File: config.mk
export PLATFORM = asap7
export DESIGN_NAME = keypoint_collector
export DESIGN_NICKNAME = d
export VERILOG_FILES = /design/src/rtl/keypoint_pkg.sv /design/src/rtl/kp_fifo.sv /design/src/rtl/keypoint_collector.sv
export SDC_FILE = /design/constraint.sdc
export NUM_CORES = 1
export LEC_CHECK = 0
export BUFFER_PORTS_ARGS = -buffer_cell BUFx4_ASAP7_75t_R
export CAP_MARGIN = 40
export CORE_UTILIZATION = 40
export CORNER = BC
export CTS_CLUSTER_DIAMETER = 30
export DETAILED_ROUTE_END_ITERATION = 6
export GPL_TIMING_DRIVEN = 0
export SLEW_MARGIN = 20
export SYNTH_ARGS = -nofsm -noshare
export SYNTH_HDL_FRONTEND = slang
export SYNTH_HIERARCHICAL = 1
export SYNTH_MINIMUM_KEEP_SIZE = 0
export SYNTH_SLANG_ARGS = --single-unit
File: constraint.sdc
# times in ps, capacitances in fF
create_clock -name clk -period 480 [get_ports clk]
set_clock_uncertainty 5 [all_clocks]
set_input_delay 96 -clock clk [delete_from_list [all_inputs] [get_ports clk]]
set_output_delay 96 -clock clk [all_outputs]
set_load 10 [all_outputs]
File: src/rtl/keypoint_pkg.sv
// keypoint_pkg
// Definitions shared by the SIFT keypoint front end: the keypoints detector
// and the keypoint_collector that follows it.
//   kp_state_t  - collector frame FSM encoding (IDLE between frames, RUN inside one)
//   N_DEFAULT / M_DEFAULT - default image rows / columns
//   coord_width - bits needed to address 0..extent-1
package keypoint_pkg;

    typedef enum logic {
        IDLE = 1'b0,
        RUN  = 1'b1
    } kp_state_t;

    localparam int N_DEFAULT = 450;
    localparam int M_DEFAULT = 600;

    // Width of a coordinate that must reach extent-1. The width is never
    // allowed to drop below one bit.
    function automatic int coord_width(input int extent);
        return (extent > 1) ? $clog2(extent) : 1;
    endfunction

endpackage

File: src/rtl/kp_fifo.sv
// kp_fifo
// Synchronous first-word-fall-through FIFO with a registered head word.
// The FIFO can accept a push while it is full if the head is popped in the
// same cycle.
//   clk, rst    - clock, synchronous active-high reset
//   push        - request to write push_data
//   push_data   - word to write
//   pop_ready   - consumer takes the head when head_valid is also high
//   head_valid  - the FIFO holds at least one word
//   head_data   - oldest word; held steady until it is popped
//   full        - all DEPTH entries are occupied
//   accept      - this cycle's push is being written
module kp_fifo #(
    parameter int W     = 20,
    parameter int DEPTH = 16
) (
    input  logic         clk,
    input  logic         rst,
    input  logic         push,
    input  logic [W-1:0] push_data,
    input  logic         pop_ready,
    output logic         head_valid,
    output logic [W-1:0] head_data,
    output logic         full,
    output logic         accept
);

    localparam int AW = (DEPTH > 1) ? $clog2(DEPTH) : 1;

    logic [W-1:0]  mem [DEPTH];
    logic [AW-1:0] rd_ptr;
    logic [AW-1:0] wr_ptr;
    logic [AW:0]   count;
    logic          do_pop;

    assign head_valid = (count != '0);
    assign full       = (count == (AW+1)'(DEPTH));
    assign do_pop     = head_valid & pop_ready;
    assign accept     = push & (~full | do_pop);

    // Storage array. It has no reset because stale words are never read.
    always_ff @(posedge clk) begin
        if (accept) begin
            mem[wr_ptr] <= push_data;
        end
    end

    // Pointers, occupancy and the registered head word. On a pop the head
    // is refilled from the next stored entry. If the FIFO would otherwise
    // be empty, the word being pushed in that cycle becomes the new head.
    always_ff @(posedge clk) begin
        if (rst) begin
            rd_ptr    <= '0;
            wr_ptr    <= '0;
            count     <= '0;
            head_data <= '0;
        end else begin
            if (accept) begin
                wr_ptr <= wr_ptr + AW'(1);
            end
            if (do_pop) begin
                rd_ptr <= rd_ptr + AW'(1);
            end
            case ({accept, do_pop})
                2'b10:   count <= count + (AW+1)'(1);
                2'b01:   count <= count - (AW+1)'(1);
                default: count <= count;
            endcase
            if (do_pop) begin
                if (count > (AW+1)'(1)) begin
                    head_data <= mem[rd_ptr + AW'(1)];
                end else if (accept) begin
                    head_data <= push_data;
                end
            end else if (!head_valid && accept) begin
                head_data <= push_data;
            end
        end
    end

endmodule

File: src/rtl/keypoint_collector.sv
// keypoint_collector
// Converts the keypoints detector's raster-ordered interior flag stream
// into full-image (x, y) coordinates. It buffers the coordinates in a
// FIFO, reports each frame's keypoint count and flags dropped keypoints.
//   clk, rst        - clock, synchronous active-high reset
//   din_valid, din  - flag stream; any nonzero din is a keypoint
//   kp_valid/kp_ready, kp_x/kp_y - coordinate output handshake
//   frame_done      - one-cycle pulse after the last interior pixel
//   kp_count        - keypoints accepted in the last completed frame
//   overflow        - sticky; a keypoint was dropped in this frame
module keypoint_collector
    import keypoint_pkg::*;
#(
    parameter int N     = N_DEFAULT,
    parameter int M     = M_DEFAULT,
    parameter int XW    = 10,
    parameter int YW    = 10,
    parameter int CW    = 19,
    parameter int DEPTH = 16
) (
    input  logic          clk,
    input  logic          rst,
    input  logic          din_valid,
    input  logic [7:0]    din,
    output logic          kp_valid,
    input  logic          kp_ready,
    output logic [XW-1:0] kp_x,
    output logic [YW-1:0] kp_y,
    output logic          frame_done,
    output logic [CW-1:0] kp_count,
    output logic          overflow
);

    kp_state_t       state;
    kp_state_t       state_next;
    logic [XW-1:0]   col;
    logic [YW-1:0]   row;
    logic [CW-1:0]   frame_cnt;
    logic            is_kp;
    logic            col_last;
    logic            last_beat;
    logic            start_frame;
    logic            accept;
    logic            drop;
    logic            fifo_full;
    logic [XW+YW-1:0] push_data;
    logic [XW+YW-1:0] head_data;

    assign is_kp     = din_valid && (din != 8'h00);
    assign col_last  = (col == XW'(M-3));
    assign last_beat = din_valid && col_last && (row == YW'(N-3));
    assign drop      = is_kp & ~accept;

    // The one-pixel border is restored here. Interior pixel (0,0) is
    // image pixel (1,1).
    assign push_data = {row + YW'(1), col + XW'(1)};
    assign kp_x      = head_data[XW-1:0];
    assign kp_y      = head_data[XW+YW-1:XW];

    kp_fifo #(
        .W     (XW+YW),
        .DEPTH (DEPTH)
    ) u_fifo (
        .clk        (clk),
        .rst        (rst),
        .push       (is_kp),
        .push_data  (push_data),
        .pop_ready  (kp_ready),
        .head_valid (kp_valid),
        .head_data  (head_data),
        .full       (fifo_full),
        .accept     (accept)
    );

    // Frame FSM next state. The first valid beat in IDLE starts a frame
    // and is processed like any other beat. The last-pixel beat returns
    // the FSM to IDLE.
    always_comb begin
        state_next  = state;
        start_frame = 1'b0;
        case (state)
            IDLE: begin
                if (din_valid) begin
                    start_frame = 1'b1;
                    state_next  = last_beat ? IDLE : RUN;
                end
            end
            RUN: begin
                if (last_beat) begin
                    state_next = IDLE;
                end
            end
            default: state_next = IDLE;
        endcase
    end

    // State register, position counters, frame count and overflow.
    // The counters wrap to zero on the last pixel, so IDLE always starts
    // the next frame at (0,0). kp_count latches the running count plus
    // the final beat's keypoint on the edge that raises frame_done.
    always_ff @(posedge clk) begin
        if (rst) begin
            state      <= IDLE;
            col        <= '0;
            row        <= '0;
            frame_cnt  <= '0;
            kp_count   <= '0;
            overflow   <= 1'b0;
            frame_done <= 1'b0;
        end else begin
            state      <= state_next;
            frame_done <= last_beat;

            if (din_valid) begin
                if (col_last) begin
                    col <= '0;
                    row <= (row == YW'(N-3)) ? '0 : row + YW'(1);
                end else begin
                    col <= col + XW'(1);
                end
            end

            if (last_beat) begin
                frame_cnt <= '0;
                kp_count  <= frame_cnt + CW'(accept);
            end else if (accept) begin
                frame_cnt <= frame_cnt + CW'(1);
            end

            if (start_frame) begin
                overflow <= drop;
            end else if (drop) begin
                overflow <= 1'b1;
            end
        end
    end

endmodule

==> impl_metrics.yaml, run 1 <==
cells_and_area:
  drive_above_1_share: 0.268
  final_cell_mix: "AO21x1 (441), DFFHQNx1 (414), NOR2x1 (352)"
  syn2layout_area_growth_pct: 7.61
  fin_nets: 2068
  antenna_cells: 0
  final_common_cell: "AO21x1"
timing:
  setup_violations: 0
  tightest_slew_ps: 81.9
  fmax_mhz: 2930
  totalNegativeSetupSlack_ps: 0
  holdWs_ps: 30.5
  maxSlewViolCount: 0
  period_minus_slack_ps: 341
  period_share: 0.711
  max_slew_margin: 0.744
  final-hold-violation-count: 0
  rsz0062_at_grt: "no"
yosys:
  synth_fp_nets: 1993
  synth_area_um2: 271
  yosys_warnings: 33
  syn_inst: 1981
  syn_area_per_cell_um2: 0.137
clock_tree:
  clock_latency_ps: 74
  cts_hold_buf: 0
  tritoncts: "built"
  cts_buffer_depth: 3
  cts_setup_buffers: 0
  clkTransAtPathRegs_ps: 17
  cts_sinks: 414
  root_buffer: "BUFx8"
  cts_resized: 0
  ctsHtreeMaxLevel: 1
  numCtsBuffers: 22
setup_path:
  crit_slowest_cell: "OR5x1"
  regToRegStartpoint: "u_fifo/count[1]"
  critPathKind: "in2reg"
  required_ps: 536
  cp.arrival_ps: 397
  end_kind: "flop"
  crit_fanout: 11
  ff2ff_path_depth: 10
  startpoint: "din[5]"
  path_cells: "BUFx4 -> OR4x1 -> OA21x2 -> INVx1 -> AO21x2 -> INVx2 -> BUFx2 -> INVx1 -> OR5x1 -> BUFx2 -> OR5x1 -> XOR2x2 -> AO22x1"
  cp-endpoint: "kp_count[14]"
  r2r_end: "kp_count[14]"
  critPathLaunchType: "primary input"
  rrSetupSlack_ps: 149
  crit_path_max_incr_delay_ps: 35
global_route:
  grt_pass1_wl_um: 9900
  grt_max_degree: 24
  gr-total-overflow: 0
  track_usage: 0.101
  grt_pass1_vias: 16498
routing:
  route.vias.total: 18604
  post-route-drc-count: 0
  wl_per_cell_um: 2.97
  dr.pass1.iters: 4
  drt_iter0_markers: 521
  totalWireLength_um: 6850
  viasPerCell: 8.06
  ant_nets: 0
floorplanning:
  die-area_um2: 785
  die_h_um: 28.0
  core_um2: 673
  die_w_um: 28.0
  rows: 96
  start_util: 0.402
  io_pins: 54
power_and_ir_drop:
  leakagePower_nw: 187
  pwr_density_cell_mw_per_mm2: 14200
  ir_drop_uv: 5250
run:
  drv_cap: 0
hold_path:
  hold_class: "reg2reg"
placement:
  finalWeightedCongestion: 0.593
  portBuffers: 51
  detailedPlacementHpwl_um: 5100
outcome:
  outcome: "finished clean"
-- area by class of cell --
type | count | area [µm²]
Multi-Input combinational cell | 1316 | 132
Tap cell | 241 | 7.03
Sequential cell | 414 | 121
Clock inverter | 1 | 0.0729
Inverter | 82 | 3.66
Fill cell | 3205 | 382
Clock buffer | 34 | 8.31
Timing Repair Buffer | 51 | 5.21
Buffer | 169 | 14.3
-- metal layers --
layer / vias up / wire length (µm) / global-route usage
M7: - / 0 / 0
M6: 0 / 0 / 0
M5: 0 / 170 / 0.0173
M2: 10513 / 2800 / 0.246
M3: 1015 / 3340 / 0.211
M1: 6968 / - / -
M4: 108 / 540 / 0.0162
-- critical path, delay by kind of cell --
family | cells | cell delay, ps
AND/OR/NAND/NOR | 3 | 81
XOR/XNOR | 1 | 26
buffers and inverters | 6 | 117
AO/OA/AOI/OAI | 3 | 68
-- how the worst min path moves through the flow --
| stage | startpoint | end | slack [ps] | depth (start not counted) |
|---|---|---|---|---|
| after floorplan | state | state | 29 | 1 |
| after global placement | state | state | 30 | 1 |
| after detailed placement | state | state | 30 | 1 |
| after CTS | state | state | 31 | 1 |
| after global routing | kp_count[13] | kp_count[13] | 31 | 1 |
| final | state | state | 30 | 1 |
-- registers in the layout (all words and copies together), names as in the netlist --
signal	count
state	1
frame_cnt	19
col	10
overflow	1
row	10
u_fifo/count	5
kp_count	19
frame_done	1
u_fifo/head_data	20
u_fifo/rd_ptr	4
u_fifo/mem	320
u_fifo/wr_ptr	4
-- where the power goes --
group          leakage [nW]  internal (W)  total, W  switching (W)
Combinational           120      0.000722   0.00152       0.000801
Sequential             59.0       0.00158   0.00169       0.000114
Clock                  8.15      0.000479  0.000930       0.000451
-- metrics by stage --
stage	setup slack (ps)	cells	power (W)	util	instance area (µm²)
after floorplan	106	1981	0.00297	-	271
after CTS	145	2308	0.00414	0.433	291
after global placement	67.9	2273	0.00324	0.420	283
final	139	2308	0.00415	0.433	291
after global routing	134	2308	0.00423	0.433	291
after detailed placement	65.9	2273	0.00324	0.420	283
No activity file was read; power rests on OpenSTA's default activity.
==> inputs of run 2 (changes only) <==
Settings changed: ABC_AREA from default to 1.
Clock period 480 ps to 270 ps, I/O delays scaled along.
==> run 2 against run 1 <==
Register-to-register slack got worse by 140 ps; global-route usage barely moved; synthesized area rose by 14%; worst setup slack got worse by 130 ps; final area rose by 15%; via count rose by 9.7%; core utilization rose by 0.51 points; sequential cell count did not move; worst hold slack got worse by 22 ps; die area rose by 13%; critical path depth fell by 3; synthesized cell count rose by 23%.
==> impl_metrics.yaml, run 2 <==
global_route:
  grt_max_degree: 25
  track_usage: 0.101
  gr-total-overflow: 0
  grt_pass1_vias: 18116
  grt_pass1_wl_um: 11100
routing:
  viasPerCell: 7.30
  wl_m2_um: 3120
  route.vias.total: 20412
  totalWireLength_um: 7610
  dr.pass1.iters: 4
  post-route-drc-count: 0
  drt_iter0_markers: 255
  ant_nets: 0
  m3_length_um: 3780
  wl_per_cell_um: 2.72
  dr_wl_m4_um: 633
yosys:
  syn_area_per_cell_um2: 0.127
  synth_seq_cells: 414
  synthArstFlopShare: 0
  yosysMostFrequentCell: "NAND2x1"
  synthTopCellsByCount: "NAND2x1 (461), DFFHQNx1 (414), INVx1 (312), OAI21x1 (312), OA21x2 (196)"
  synth_fp_nets: 2445
  syn_inst: 2433
  synth_area_um2: 310
  netlist.area_leader.share: 0.390
  yosysTopAreaCell: "DFFHQNx1"
  synthDistinctLibCells: 30
  ys_seq_area_frac: 0.390
  ys.flop_type: "DFFHQNx1"
  yosys_warnings: 33
  synthTopCellsByArea: "DFFHQNx1 (39%), NAND2x1 (13%), OAI21x1 (12%)"
timing:
  maxSlewViolCount: 0
  period_minus_slack_ps: 264
  totalNegativeSetupSlack_ps: 0
  final-hold-violation-count: 0
  period_share: 0.978
  max_slew_margin: 0.621
  worst_slack_ps: 5.96
  rsz0062_at_grt: "no"
  setup_violations: 0
  tightest_slew_ps: 121
  fmax_mhz: 3790
  holdWs_ps: 8.62
cells_and_area:
  syn2layout_area_growth_pct: 8.04
  largest_reg_flops: 320
  final_cell_mix: "NAND2x1 (459), DFFHQNx1 (409), OAI21x1 (312)"
  fillCellCount: 3796
  stdcell_area_um2: 335
  antenna_cells: 0
  drive_above_1_share: 0.232
  fin_nets: 2535
  final_common_cell: "NAND2x1"
  largest_register: "u_fifo/mem"
  largestRegisters: "u_fifo/mem x320, u_fifo/head_data x20"
floorplanning:
  rows: 102
  die_w_um: 29.8
  start_util: 0.405
  die_h_um: 29.8
  core_um2: 764
  die-area_um2: 890
  io_pins: 54
clock_tree:
  clkTransAtPathRegs_ps: 15
  tritoncts: "built"
  ctsHtreeMaxLevel: 1
  cts_buffer_depth: 3
  root_buffer: "BUFx8"
  numCtsBuffers: 23
  clock_latency_ps: 75
  cts_sinks: 414
setup_path:
  ff2ff_path_depth: 10
  crit_family: "simple AND/OR/NAND/NOR gates"
  path_cells: "NOR2x2 -> NAND2x2 -> NOR2x2 -> AND2x2 -> NAND2x1 -> AND2x2 -> INVx1 -> BUFx2 -> NOR2x1 -> AO21x1"
  path_buf_inv: 2
  critical_path_depth: 10
  critPathLaunchType: "flop"
  crit_path_max_incr_delay_ps: 54
  cp.arrival_ps: 321
  critPathKind: "reg2reg"
  rrSetupSlack_ps: 6
  crit_fanout: 10
  end_kind: "flop"
  crit_slowest_cell: "DFFHQNx1"
  required_ps: 327
power_and_ir_drop:
  clock_power_share: 0.239
  pwr_density_cell_mw_per_mm2: 21900
  p_int_w: 0.00451
  swShare: 0.384
  power.switching_w: 0.00282
  leakagePower_nw: 218
  ir_drop_uv: 11000
  seq_power_share: 0.375
  combinationalPowerShare: 0.385
hold_path:
  hold_depth: 3
  hold_class: "in2reg"
placement:
  detailedPlacementHpwl_um: 5780
  place_area_um2: 323
  dp_slack_ps: -63.4
  portBuffers: 52
  finalWeightedCongestion: 0.597
run:
  drv_cap: 0
outcome:
  outcome: "finished clean"
-- run 2: changes by cell type in the layout (fill, tap and decap cells not counted), moves of 39 or more --
cell and change:
OAI21x1 +302, AOI21x1 +86, BUFx3 +39, OA211x2 -40
NOR2x1 -175, NAND2x1 +412, INVx1 +221, OA22x2 -56
AO21x1 -394, OA21x2 +166
-- run 2: worst min-delay path: stages --
cell	delay [ps]
BUFx2	11
BUFx2	22
NOR2x1	12
-- run 2: logic make-up after synthesis --
group	Yosys count	synth area share
AOI/OAI and AO/OA	747	0.279
xor gates and xnor gates	29	0.0150
buffers and inverters	481	0.0884
DFF	414	0.390
and+or+nand+nor	762	0.228
-- run 2: area by class of cell --
cell class              instances  area [µm²]  area share
flip-flops and latches        414         121       0.361
clock buffers                  34        8.56      0.0256
inverters                     315        14.2      0.0424
multi-input cells            1538         163       0.486
clock inverters                 8       0.904     0.00270
plain buffers                 166        13.8      0.0412
repair buffers                 65        6.46      0.0193
well taps                     256        7.46      0.0223
-- run 2: repair_timing --
action                                 in CTS  in global routing
setup endpoints to repair                  73                 10
cloned                                      0                  0
resized for setup                          27                  8
hold buffers                                2                  0
endpoints found under the hold margin       7                  0
pin swaps                                   4                  2
setup buffers                               4                  7
-- run 2: worst paths after layout --
check	endpoint	from
setup / recovery	u_fifo/mem[15][19]	row[0]
hold reg to reg	row[3]	row[3]
setup reg to reg	u_fifo/mem[15][19]	row[0]
hold / removal	u_fifo/count[0]	rst
-- run 2: power by group through the flow --
| stage | registers (W) | logic [W] | clock network [W] |
|---|---|---|---|
| finish | 0.00275 | 0.00282 | 0.00176 |
| global route | 0.00275 | 0.00291 | 0.00183 |
| CTS | 0.00275 | 0.00280 | 0.00177 |
| detailed placement | 0.00283 | 0.00277 | 0 |
| global placement | 0.00283 | 0.00276 | 0 |
| floorplan | 0.00282 | 0.00229 | 0 |
-- run 2: per-layer routing --
metal | GRT usage | part of all wire
M7 | 0 | 0
M6 | 0 | 0
M5 | 0.00881 | 0.0097
M4 | 0.0212 | 0.083
M3 | 0.212 | 0.50
M2 | 0.245 | 0.41
-- run 2: stage by stage --
stage                     total power, W  std cells   util
after floorplan                  0.00510       2433      -
after global placement           0.00559       2741  0.423
after detailed placement         0.00560       2741  0.423
after CTS                        0.00732       2789  0.437
after global routing             0.00750       2796  0.438
final                            0.00733       2796  0.438
==> inputs of run 3 (changes only) <==
Settings changed: CORE_UTILIZATION 40 to 57, PLACE_DENSITY from default to 0.79.
==> run 3 against run 2 <==
Cell count decreased by 3.3%; register-to-register slack got worse by 3 ps; first-iteration DRC count increased by 47%; critical path depth rose by 2; final area down 0.87%; global-route usage grew 2.9 points; worst setup slack worse by 3.2 ps.
==> impl_metrics.yaml, run 3 (same netlist as run 2, synthesis figures left out) <==
power_and_ir_drop:
  ir_drop_uv: 9260
  pwr_density_cell_mw_per_mm2: 21900
  p_total_w: 0.00728
  leakagePower_nw: 217
timing:
  max_slew_margin: 0.642
  fmax_mhz: 3740
  maxSlewViolCount: 0
  totalNegativeSetupSlack_ps: 0
  final-hold-violation-count: 0
  rsz0062_at_grt: "no"
  period_minus_slack_ps: 267
  tightest_slew_ps: 115
  period_share: 0.990
  setup_violations: 0
floorplanning:
  core_um2: 540
  die_h_um: 25.3
  rows: 86
  io_pins: 54
  start_util: 0.573
  die_w_um: 25.3
  die-area_um2: 641
run:
  drv_cap: 0
routing:
  maxUsedRoutingLayer: "M5"
  route.vias.total: 20613
  ant_nets: 0
  m3_length_um: 3520
  viasPerCell: 7.62
  drt_iter0_markers: 376
  dr_wl_m4_um: 873
  totalWireLength_um: 7000
  wl_per_cell_um: 2.59
  dr.pass1.iters: 4
  post-route-drc-count: 0
  wl_m2_um: 2520
setup_path:
  critPathLaunchType: "flop"
  cp.arrival_ps: 317
  crit_fanout: 9
  critPathKind: "reg2reg"
  required_ps: 320
  end_kind: "flop"
clock_tree:
  cts_sinks: 414
  clock_latency_ps: 75
  cts_buffer_depth: 3
  numCtsBuffers: 22
  tritoncts: "built"
  root_buffer: "BUFx8"
  clkTransAtPathRegs_ps: 16
  ctsHtreeMaxLevel: 1
placement:
  detailedPlacementHpwl_um: 5320
  finalWeightedCongestion: 0.609
  portBuffers: 52
global_route:
  gr-total-overflow: 0
  track_usage: 0.130
  grt_pass1_wl_um: 10500
  grt_max_degree: 27
  grt_pass1_vias: 18649
cells_and_area:
  largestRegisters: "u_fifo/mem x320, u_fifo/head_data x20"
  syn2layout_area_growth_pct: 7.10
  final_util: 0.614
  fin_nets: 2529
  multiInputGateArea_um2: 162
  largest_reg_flops: 320
  largest_register: "u_fifo/mem"
  drive_above_1_share: 0.230
  final_common_cell: "NAND2x1"
  seq_area_um2: 121
  fillCellCount: 2687
  final_cell_mix: "NAND2x1 (459), DFFHQNx1 (409), OAI21x1 (312)"
  antenna_cells: 0
outcome:
  outcome: "finished clean"
hold_path:
  hold_class: "in2reg"
[run 3: per-layer routing]
metal / vias to the layer above / GRT usage
M1: 7908 / -
M2: 11396 / 0.304
M3: 1226 / 0.279
M4: 83 / 0.0315
M5: 0 / 0.0142
M6: 0 / 0
M7: - / 0
[run 3: final timing paths]
kind,startpoint,endpoint,slack (ps),cells after the start
hold reg to reg,row[3],row[3],35,1
setup / recovery,col[2],u_fifo/head_data[8],3,12
hold / removal,rst,u_fifo/count[4],5,3
setup reg to reg,col[2],u_fifo/head_data[8],3,12
[run 3: area by class of cell]
class / instances / area share
plain buffers: 165 / 0.0412
clock buffers: 34 / 0.0263
clock inverters: 6 / 0.00237
inverters: 315 / 0.0428
multi-input cells: 1538 / 0.490
flip-flops and latches: 414 / 0.364
well taps: 172 / 0.0151
repair buffers: 61 / 0.0184
[run 3: timing repair]
action,4_1_cts,5_1_grt
hold endpoints to repair,6,0
setup buffers,3,5
setup endpoints to repair,55,26
pin swaps,1,2
hold buffers,1,0
gates resized for setup,22,9
[run 3: worst max-delay path: stages, from the launching register on]
cell and delay (ps):
DFFHQNx1 35, BUFx2 21, NOR2x1 11, NAND2x1 11
NOR2x1 17, AND3x1 22, XOR2x2 22, INVx1 7
BUFx2 26, INVx5 17, OAI21x1 17, OAI21x1 15
AOI21x1 11
[run 3: stage by stage]
step                      hold WS [ps]  cell area (µm²)  setup WS (ps)  std cells
after floorplan                   33.0              311          -17.7       2433
after global placement            34.0              321          -59.2       2657
final                             5.45              332           2.75       2705
after global routing              2.02              332          0.679       2705
after CTS                         1.10              331          0.182       2701
after detailed placement          34.7              321          -62.6       2657
[run 3: power breakdown]
group / internal, W / total (W) / leakage, nW / switching (W)
logic: 0.000981 / 0.00278 / 145 / 0.00180
registers: 0.00261 / 0.00275 / 63.9 / 0.000134
clock network: 0.000912 / 0.00176 / 8.99 / 0.000844
total: 0.00451 / 0.00728 / 217 / 0.00277
